**src/rtl/shared_port_arbiter.sv**
```systemverilog
// -----------------------------------------------------------------------------
// shared_port_arbiter
//
// Round-robin arbiter that shares one resource port among N_REQ requesters.
// A requester is granted, its burst is forwarded beat by beat to the resource,
// then the block waits for the single response, routes it back to the granted
// requester and re-arbitrates. A response timeout releases a hung resource.
//
// Ports:
//   i_clk, i_rst_n    clock, asynchronous active-low reset
//   i_req_valid       per-requester beat valid                [N_REQ]
//   i_req_data        per-requester beat data, k at [k*DW +: DW]
//   i_req_last        per-requester last beat of burst        [N_REQ]
//   o_req_ready       per-requester beat accepted             [N_REQ]
//   o_rsp_valid       per-requester one-cycle response pulse  [N_REQ]
//   o_rsp_data        registered response data, held between pulses
//   o_res_valid/data/last   beat toward the resource
//   i_res_ready       resource accepts beat
//   i_res_rsp_valid   resource response valid (single cycle)
//   i_res_rsp_data    resource response data
//   o_grant_id        current / last granted requester
//   o_busy            transaction in progress (XFER or WAIT_RSP)
//   o_timeout         one-cycle pulse when the response timed out
// -----------------------------------------------------------------------------
module shared_port_arbiter #(
    parameter int N_REQ      = 4,
    parameter int DATA_WIDTH = 8,
    parameter int TIMEOUT    = 64
) (
    input  logic                          i_clk,
    input  logic                          i_rst_n,
    input  logic [N_REQ-1:0]              i_req_valid,
    input  logic [N_REQ*DATA_WIDTH-1:0]   i_req_data,
    input  logic [N_REQ-1:0]              i_req_last,
    output logic [N_REQ-1:0]              o_req_ready,
    output logic [N_REQ-1:0]              o_rsp_valid,
    output logic [DATA_WIDTH-1:0]         o_rsp_data,
    output logic                          o_res_valid,
    output logic [DATA_WIDTH-1:0]         o_res_data,
    output logic                          o_res_last,
    input  logic                          i_res_ready,
    input  logic                          i_res_rsp_valid,
    input  logic [DATA_WIDTH-1:0]         i_res_rsp_data,
    output logic [$clog2(N_REQ)-1:0]      o_grant_id,
    output logic                          o_busy,
    output logic                          o_timeout
);

    localparam int IDW = $clog2(N_REQ);
    localparam int CW  = $clog2(TIMEOUT) + 1;

    localparam logic [CW-1:0] CNT_LAST = CW'(TIMEOUT - 1);
    localparam logic [CW-1:0] CNT_MAX  = '1;

    typedef enum logic [1:0] {
        IDLE     = 2'd0,
        XFER     = 2'd1,
        WAIT_RSP = 2'd2
    } state_t;

    state_t           state, state_nxt;
    logic [IDW-1:0]   ptr;        // highest-priority requester for next round
    logic [IDW-1:0]   grant;      // granted requester, drives o_grant_id
    logic [IDW-1:0]   grant_inc;  // (grant + 1) mod N_REQ
    logic [IDW-1:0]   win_idx;
    logic             win_found;
    logic [CW-1:0]    cnt;

    logic             beat_fire;
    logic             last_fire;
    logic             rsp_hit;
    logic             tmo_hit;

    // ------------------------------------------------------------------
    // Round-robin search starting at ptr, wrapping modulo N_REQ.
    // ------------------------------------------------------------------
    always_comb begin
        // NOTE: every comb output gets a default first so no path leaves it
        // unassigned, otherwise synthesis infers a latch.
        win_found = 1'b0;
        win_idx   = '0;
        for (int i = 0; i < N_REQ; i++) begin
            int idx;
            idx = int'(ptr) + i;
            if (idx >= N_REQ) idx = idx - N_REQ;
            if (!win_found && i_req_valid[idx]) begin
                win_found = 1'b1;
                win_idx   = IDW'(idx);
            end
        end
    end

    // Explicit wrap so non-power-of-two N_REQ stays in range.
    assign grant_inc = (grant == IDW'(N_REQ - 1)) ? '0 : grant + IDW'(1);

    assign beat_fire = (state == XFER) && i_req_valid[grant] && i_res_ready;
    assign last_fire = beat_fire && i_req_last[grant];
    assign rsp_hit   = (state == WAIT_RSP) && i_res_rsp_valid;
    // A response in the same cycle as the limit takes precedence.
    assign tmo_hit   = (state == WAIT_RSP) && !i_res_rsp_valid && (cnt >= CNT_LAST);

    // ------------------------------------------------------------------
    // FSM: state register
    // ------------------------------------------------------------------
    always_ff @(posedge i_clk or negedge i_rst_n) begin
        // NOTE: sequential state uses non-blocking assignments so every
        // register samples pre-edge values regardless of block ordering.
        if (!i_rst_n) state <= IDLE;
        else          state <= state_nxt;
    end

    // ------------------------------------------------------------------
    // FSM: next-state logic
    // ------------------------------------------------------------------
    always_comb begin
        state_nxt = state;
        case (state)
            IDLE:     if (win_found)           state_nxt = XFER;
            XFER:     if (last_fire)           state_nxt = WAIT_RSP;
            WAIT_RSP: if (rsp_hit || tmo_hit)  state_nxt = IDLE;
            default:                           state_nxt = IDLE;
        endcase
    end

    // ------------------------------------------------------------------
    // FSM: outputs (pass-through of the granted requester during XFER)
    // ------------------------------------------------------------------
    always_comb begin
        o_req_ready = '0;
        o_res_valid = 1'b0;
        o_res_data  = '0;
        o_res_last  = 1'b0;
        o_busy      = (state != IDLE);
        if (state == XFER) begin
            o_res_valid        = i_req_valid[grant];
            o_res_data         = i_req_data[grant*DATA_WIDTH +: DATA_WIDTH];
            o_res_last         = i_req_last[grant];
            o_req_ready[grant] = i_res_ready;
        end
    end

    // ------------------------------------------------------------------
    // Datapath registers: grant, pointer, timeout counter, response
    // ------------------------------------------------------------------
    always_ff @(posedge i_clk or negedge i_rst_n) begin
        if (!i_rst_n) begin
            ptr         <= '0;
            grant       <= '0;
            cnt         <= '0;
            o_rsp_valid <= '0;
            o_rsp_data  <= '0;
            o_timeout   <= 1'b0;
        end else begin
            o_rsp_valid <= '0;
            o_timeout   <= 1'b0;

            if (state == IDLE && win_found) grant <= win_idx;

            // Counter saturates so a stuck WAIT_RSP can never wrap it to 0.
            if (last_fire)
                cnt <= '0;
            else if (state == WAIT_RSP && cnt != CNT_MAX)
                cnt <= cnt + CW'(1);

            if (rsp_hit) begin
                o_rsp_valid <= {{(N_REQ-1){1'b0}}, 1'b1} << grant;
                o_rsp_data  <= i_res_rsp_data;
                ptr         <= grant_inc;
            end else if (tmo_hit) begin
                o_timeout   <= 1'b1;
                ptr         <= grant_inc;
            end
        end
    end

    assign o_grant_id = grant;

endmodule

```
**config.mk**
```make
export PLATFORM = asap7
export DESIGN_NAME = shared_port_arbiter
export DESIGN_NICKNAME = d
export VERILOG_FILES = /design/src/rtl/shared_port_arbiter.sv
export SDC_FILE = /design/constraint.sdc
export NUM_CORES = 1
export LEC_CHECK = 0
export BUFFER_PORTS_ARGS = -buffer_cell BUFx2_ASAP7_75t_R
export CAP_MARGIN = 20
export CORE_UTILIZATION = 54
export CORNER = BC
export DETAILED_ROUTE_END_ITERATION = 10
export HOLD_SLACK_MARGIN = 3.0
export PLACE_DENSITY = 0.85
export SLEW_MARGIN = 25
export SYNTH_ARGS = -nofsm -noshare
export SYNTH_HDL_FRONTEND = slang
export SYNTH_SLANG_ARGS = --single-unit
```
**constraint.sdc**
```tcl
# times in ps, capacitances in fF
create_clock -name i_clk -period 480 [get_ports i_clk]
set_input_delay 24 -clock i_clk [delete_from_list [all_inputs] [get_ports i_clk]]
set_output_delay 24 -clock i_clk [all_outputs]
set_load 0.5 [all_outputs]
```
==> flow_summary.json, run 1 <==
{
  "initial_utilization_pct": 56.6,
  "path_max_fanout": 32,
  "core_sq_um": 46.7,
  "fin_worst_skew_ps": 3.71,
  "worst_slew_pin_slew_ps": 163,
  "gp_congestion": 0.537,
  "die_area_sq_um": 80.8,
  "fin_nets": 364,
  "io-pin-count": 82,
  "hp-class": "in -> reg",
  "grt_first_pass_wirelength_um": 886,
  "p_leak_nw": 18.1,
  "vias": 2188,
  "drtIter0Drc": 45,
  "wl_m4_um": 82,
  "relSlewSlack_pct": 49.0,
  "ys_ff_latch": 26,
  "fin_crit_sh_pct": 70.3,
  "syn_area_per_cell_sq_um": 0.124,
  "grt.total_usage_pct": 8.61,
  "worstSkewPairLatency_ps": 36,
  "synth-async-reset-ratio_pct": 100,
  "area_delta_synth_final_pct": 29.3,
  "peakVddDrop_v": 0.00293,
  "die_x_um": 8.99,
  "worstSetupEndpointType": "output pin",
  "cts_tree": "built",
  "root_buffer": "BUFx2",
  "antenna_cells": 0,
  "p_per_area_nw_per_um2": 13000,
  "yosys-top-cells-area": "DFFASRHQNx1 37%, AND2x2 9.6%, AO21x1 8.0%, OA211x2 6.2%, NAND2x1 4.6%",
  "status": "finished clean",
  "routedLengthm2_um": 170,
  "final_antenna_net_count": 0,
  "hold_viol_final": 0,
  "cp-start-kind": "register",
  "synth_top_area_cell": "DFFASRHQNx1",
  "firstDrtPassIters": 2,
  "synth_top_area_share_pct": 37.3,
  "worstSetupPathType": "reg -> out",
  "clk_pin_slew_ps": 30,
  "die_h_um": 8.99,
  "port_buffers": 81,
  "final_common_cell": "BUFx2",
  "fin_crit_ps": 338,
  "synth_cell_types": 30,
  "slew_viol_final": 0,
  "dp.cells": 355,
  "synth_seq_area_share_pct": 37.3,
  "gr-total-overflow": 0,
  "drc": 0,
  "ys_warn_count": 1,
  "synthCells": 212,
  "fmax_mhz": 2960,
  "h-tree-depth": 1,
  "wire_per_inst_um": 1.50,
  "max-cap-violations": 0,
  "wirelength_um": 540,
  "crit_required_ps": 456,
  "row_count": 25,
  "setup_tns_ps": 0,
  "cts_max_path_buffers": 2,
  "vias_per_cell": 6.08,
  "synth_flop_cell": "DFFASRHQNx1",
  "cp.arrival_ps": 314,
  "grt_pass1_vias": 2139,
  "drive_above_1_share_pct": 50.0,
  "dp_hpwl_um": 429,
  "grt_max_degree": 33,
  "synth_area_sq_um": 26.4,
  "wl_m3_um": 248,
  "cts_sinks": 26,
  "numCtsBuffers": 3,
  "grt_setup_unrepaired": "false",
  "final_cell_mix": "86 x BUFx2, 29 x AND2x2, 26 x INVx1, 26 x DFFASRHQNx1, 26 x TIEHIx1",
  "setup_viol": 0,
  "layoutNonFillerInstCount": 360
}
## registers in the layout (all words and copies together), names as in the netlist
register     flops
cnt              7
o_grant_id       2
o_timeout        1
state            2
o_rsp_valid      4
o_rsp_data       8
ptr              2
## Yosys cell counts (2+ instances only)
master,count
AND2x2,29
DFFASRHQNx1,26
INVx1,26
AO21x1,24
NAND2x1,14
OA211x2,14
AND3x1,12
OR2x2,11
BUFx2,9
OA21x2,7
OAI21x1,7
NOR2x1,5
OR3x1,5
AND4x1,2
AO221x1,2
BUFx3,2
OR3x4,2
OR4x1,2
XOR2x2,2
## through the flow
step	hold slack [ps]	util (%)	setup slack [ps]	total power, W	area, sq um
after floorplan	7.10	-	292	0.000350	27.5
after global placement	38.5	72.3	187	0.000413	33.8
after detailed placement	38.5	72.3	186	0.000415	33.8
after CTS	3.41	73.0	143	0.000446	34.0
after global routing	4.68	73.1	127	0.000463	34.1
final	5.41	73.1	142	0.000444	34.1
## worst paths after layout
kind                       cells past startpoint                      start  slack (ps)                         to
setup / recovery                               5  o_grant_id[0]$_DFFE_PN0P_         142              o_res_data[1]
hold / removal                                 3             i_req_valid[1]           5  o_grant_id[1]$_DFFE_PN0P_
setup reg to reg                               5  o_grant_id[1]$_DFFE_PN0P_         216         cnt[4]$_DFFE_PN0P_
hold reg to reg                                2  o_rsp_data[7]$_DFFE_PN0P_          48  o_rsp_data[7]$_DFFE_PN0P_
max in group asynchronous                      2                    i_rst_n         453  o_rsp_data[0]$_DFFE_PN0P_
min in group asynchronous                      2                    i_rst_n           5         cnt[0]$_DFFE_PN0P_
## logic make-up after synthesis
group           synth area share (%)
compound gates                  22.7
xor+xnor                        1.22
buf+inv                         8.45
flops                           37.3
other cells                    0.166
simple gates                    30.2
## final cells by class
class	instances	area (sq um)
tie cells	26	1.14
inverters	26	1.14
clock buffers	3	0.219
multi-input cells	146	14.3
well taps	50	1.46
flip-flops and latches	26	9.86
repair buffers	83	6.05
fillers	276	12.5
## worst max-delay path: stages, from the launching register on
cell	delay, ps
DFFASRHQNx1	108
INVx1	77
AO21x1	32
OR2x2	16
OA211x2	25
BUFx2	14
## where the power goes
part | internal (W) | switching (W) | total, W
Combinational | 0.000167 | 0.000105 | 0.000272
Clock | 0.00000862 | 0.0000226 | 0.0000312
Sequential | 0.0000985 | 0.0000425 | 0.000141
## layer usage
metal	track usage, %	share of wire (%)
M2	16.6	31
M3	16.7	46
M6	0	0
M5	4.23	7.2
M4	4.72	15
M7	0	0
## what timing repair did
action                                 in CTS  in global routing
endpoints found under the hold margin      26                  1
resized for setup                           0                  0
setup buffers                               0                  0
hold buffers                                1                  1
Note: power is estimated with default switching activity, not from simulation.
==> inputs of run 2 (changes only) <==
--- a/config.mk
+++ b/config.mk
@@ -7,11 +7,11 @@
 export LEC_CHECK = 0
 export BUFFER_PORTS_ARGS = -buffer_cell BUFx2_ASAP7_75t_R
 export CAP_MARGIN = 20
-export CORE_UTILIZATION = 54
+export CORE_UTILIZATION = 45
 export CORNER = BC
 export DETAILED_ROUTE_END_ITERATION = 10
 export HOLD_SLACK_MARGIN = 3.0
-export PLACE_DENSITY = 0.85
+export PLACE_DENSITY = 0.76
 export SLEW_MARGIN = 25
 export SYNTH_ARGS = -nofsm -noshare
 export SYNTH_HDL_FRONTEND = slang
==> constraint.sdc (replaced) <==
# times in ps, capacitances in fF
create_clock -name i_clk -period 290 [get_ports i_clk]
set_input_delay 14.5 -clock i_clk [delete_from_list [all_inputs] [get_ports i_clk]]
set_output_delay 14.5 -clock i_clk [all_outputs]
set_load 0.5 [all_outputs]
==> run 2 against run 1 <==
Compared with the run above: cell area grew 3.9%; register-to-register slack lost 140 ps; combinational power grew 81%; critical path depth grew 1; hold slack lost 1.0 ps; via count grew 1.9%; flip-flop and latch count is the same; first-iteration DRC count shrank 4.4%; clock-buffer cell count grew 1; die area grew 15%; critical path type unchanged; critical endpoint is now o_res_data[5]; largest cell class unchanged.
==> flow_summary.json, run 2 (synthesized netlist as in run 1, its figures left out) <==
{
  "dp_hpwl_um": 437,
  "firstDrtPassIters": 2,
  "cp-start-kind": "register",
  "crit_required_ps": 276,
  "final_common_cell": "BUFx2",
  "fin_nets": 377,
  "cts_resized": 0,
  "critPathBufInv": 2,
  "fmax_mhz": 4260,
  "hold_viol_final": 0,
  "final_cell_mix": "96 x BUFx2, 29 x AND2x2, 26 x INVx1, 26 x DFFASRHQNx1, 26 x TIEHIx1",
  "worstSetupEndpointType": "output pin",
  "peakVddDrop_v": 0.00519,
  "cts_setup_buffers": 0,
  "relSlewSlack_pct": 74.2,
  "status": "finished clean",
  "crit_chain": "BUFx3 > AND2x2 > AO21x1 > OR2x2 > OA211x2 > BUFx2",
  "die_x_um": 9.66,
  "grt_max_degree": 32,
  "drc": 0,
  "area_delta_synth_final_pct": 34.4,
  "final_antenna_net_count": 0,
  "vias_per_cell": 5.87,
  "wire_per_inst_um": 1.48,
  "slowest_stage": "DFFASRHQNx1",
  "drtIter0Drc": 43,
  "root_buffer": "BUFx2",
  "critPathTopFamily": "flip-flops",
  "grt_setup_unrepaired": "false",
  "ff_latch_area_sq_um": 9.86,
  "fillers": 341,
  "setup_viol": 0,
  "grt_pass1_vias": 2213,
  "numCtsBuffers": 3,
  "antenna_cells": 0,
  "core_sq_um": 57.6,
  "gr-total-overflow": 0,
  "die_area_sq_um": 93.3,
  "port_buffers": 81,
  "io-pin-count": 82,
  "max-cap-violations": 0,
  "regMostFlops": "o_rsp_data",
  "drive_above_1_share_pct": 52.2,
  "largest_reg_flops": 8,
  "hp-class": "in -> reg",
  "cts_sinks": 26,
  "initial_utilization_pct": 45.8,
  "wirelength_um": 561,
  "clk_pin_slew_ps": 31,
  "setup_tns_ps": 0,
  "fin_crit_ps": 235,
  "slew_viol_final": 0,
  "h-tree-depth": 1,
  "gp_congestion": 0.559,
  "cp.arrival_ps": 220,
  "vias": 2230,
  "p_per_area_nw_per_um2": 21400,
  "die_h_um": 9.66,
  "worstSetupPathType": "reg -> out",
  "fin_worst_skew_ps": 3.06,
  "multi_input_area_sq_um": 14.3,
  "worstSkewPairLatency_ps": 37,
  "grt.total_usage_pct": 7.74,
  "cts_hold_buf": 12,
  "cts_max_path_buffers": 2,
  "largestRegisters": "o_rsp_data (8), cnt (7), o_rsp_valid (4)",
  "cts_tree": "built",
  "worst_slew_pin_slew_ps": 82.5,
  "p_leak_nw": 18.9,
  "row_count": 28,
  "cpPeakStageDelay_ps": 48,
  "hold-worst-slack_ps": 4.37,
  "grt_first_pass_wirelength_um": 924,
  "path_max_fanout": 31,
  "fin_crit_sh_pct": 81.0
}
## run 2: cell count changes in the layout (fill, tap and decap cells not counted)
| cell | change |
|---|---|
| BUFx8 | +1 |
| BUFx3 | +3 |
| BUFx2 | +10 |
## run 2: area by class of cell
| type | count | area share [%] |
|---|---|---|
| Tie cell | 26 | 3.21 |
| Clock buffer | 4 | 1.11 |
| Timing Repair Buffer | 96 | 19.9 |
| Tap cell | 56 | 4.61 |
| Multi-Input combinational cell | 146 | 40.2 |
| Inverter | 26 | 3.21 |
| Sequential cell | 26 | 27.8 |
## run 2: routing by layer
metal,vias to the layer above,wire [um],share of wire (%),global-route usage [%]
M1,905,-,-,-
M2,1151,192,34,14.8
M3,142,261,47,15.7
M4,32,87,16,5.12
M5,0,19,3.4,2.22
M6,0,0,0,0
M7,-,0,0,0
## run 2: path summary, 6_finish.rpt
| check | endpoint | startpoint | slack [ps] | cells past startpoint |
|---|---|---|---|---|
| setup / recovery | o_res_data[5] | o_grant_id[0]$_DFFE_PN0P_ | 55 | 6 |
| min in group asynchronous | ptr[1]$_DFFE_PN0P_ | i_rst_n | 7 | 3 |
| setup reg to reg | cnt[2]$_DFFE_PN0P_ | o_grant_id[0]$_DFFE_PN0P_ | 79 | 6 |
| hold reg to reg | o_rsp_data[5]$_DFFE_PN0P_ | o_rsp_data[5]$_DFFE_PN0P_ | 49 | 2 |
| max in group asynchronous | o_rsp_data[1]$_DFFE_PN0P_ | i_rst_n | 262 | 3 |
| hold / removal | state[1]$_DFFE_PN0P_ | i_res_rsp_valid | 4 | 4 |
## run 2: power breakdown
group / internal, W / switching, W / leakage (nW)
Sequential: 0.000163 / 0.0000350 / 2.82
Combinational: 0.000281 / 0.000212 / 15.8
Clock: 0.0000297 / 0.0000398 / 0.283
## run 2: worst min-delay path: cells and delay by family
family | cells | cell delay, ps
buf+inv | 2 | 25
simple gates | 2 | 17
## run 2: per-stage QoR
stage          power [W]  instance area (sq um)  util [%]  worst slack (ps)  cells
2_1_floorplan   0.000579                   27.5         -               102    237
6_report        0.000760                   35.5      61.6              55.1    380
3_3_place_gp    0.000690                   34.2      59.4              88.3    364
5_1_grt         0.000792                   35.5      61.6              48.0    380
4_1_cts         0.000764                   35.5      61.6              59.1    380
3_5_place_dp    0.000692                   34.2      59.4              85.5    364
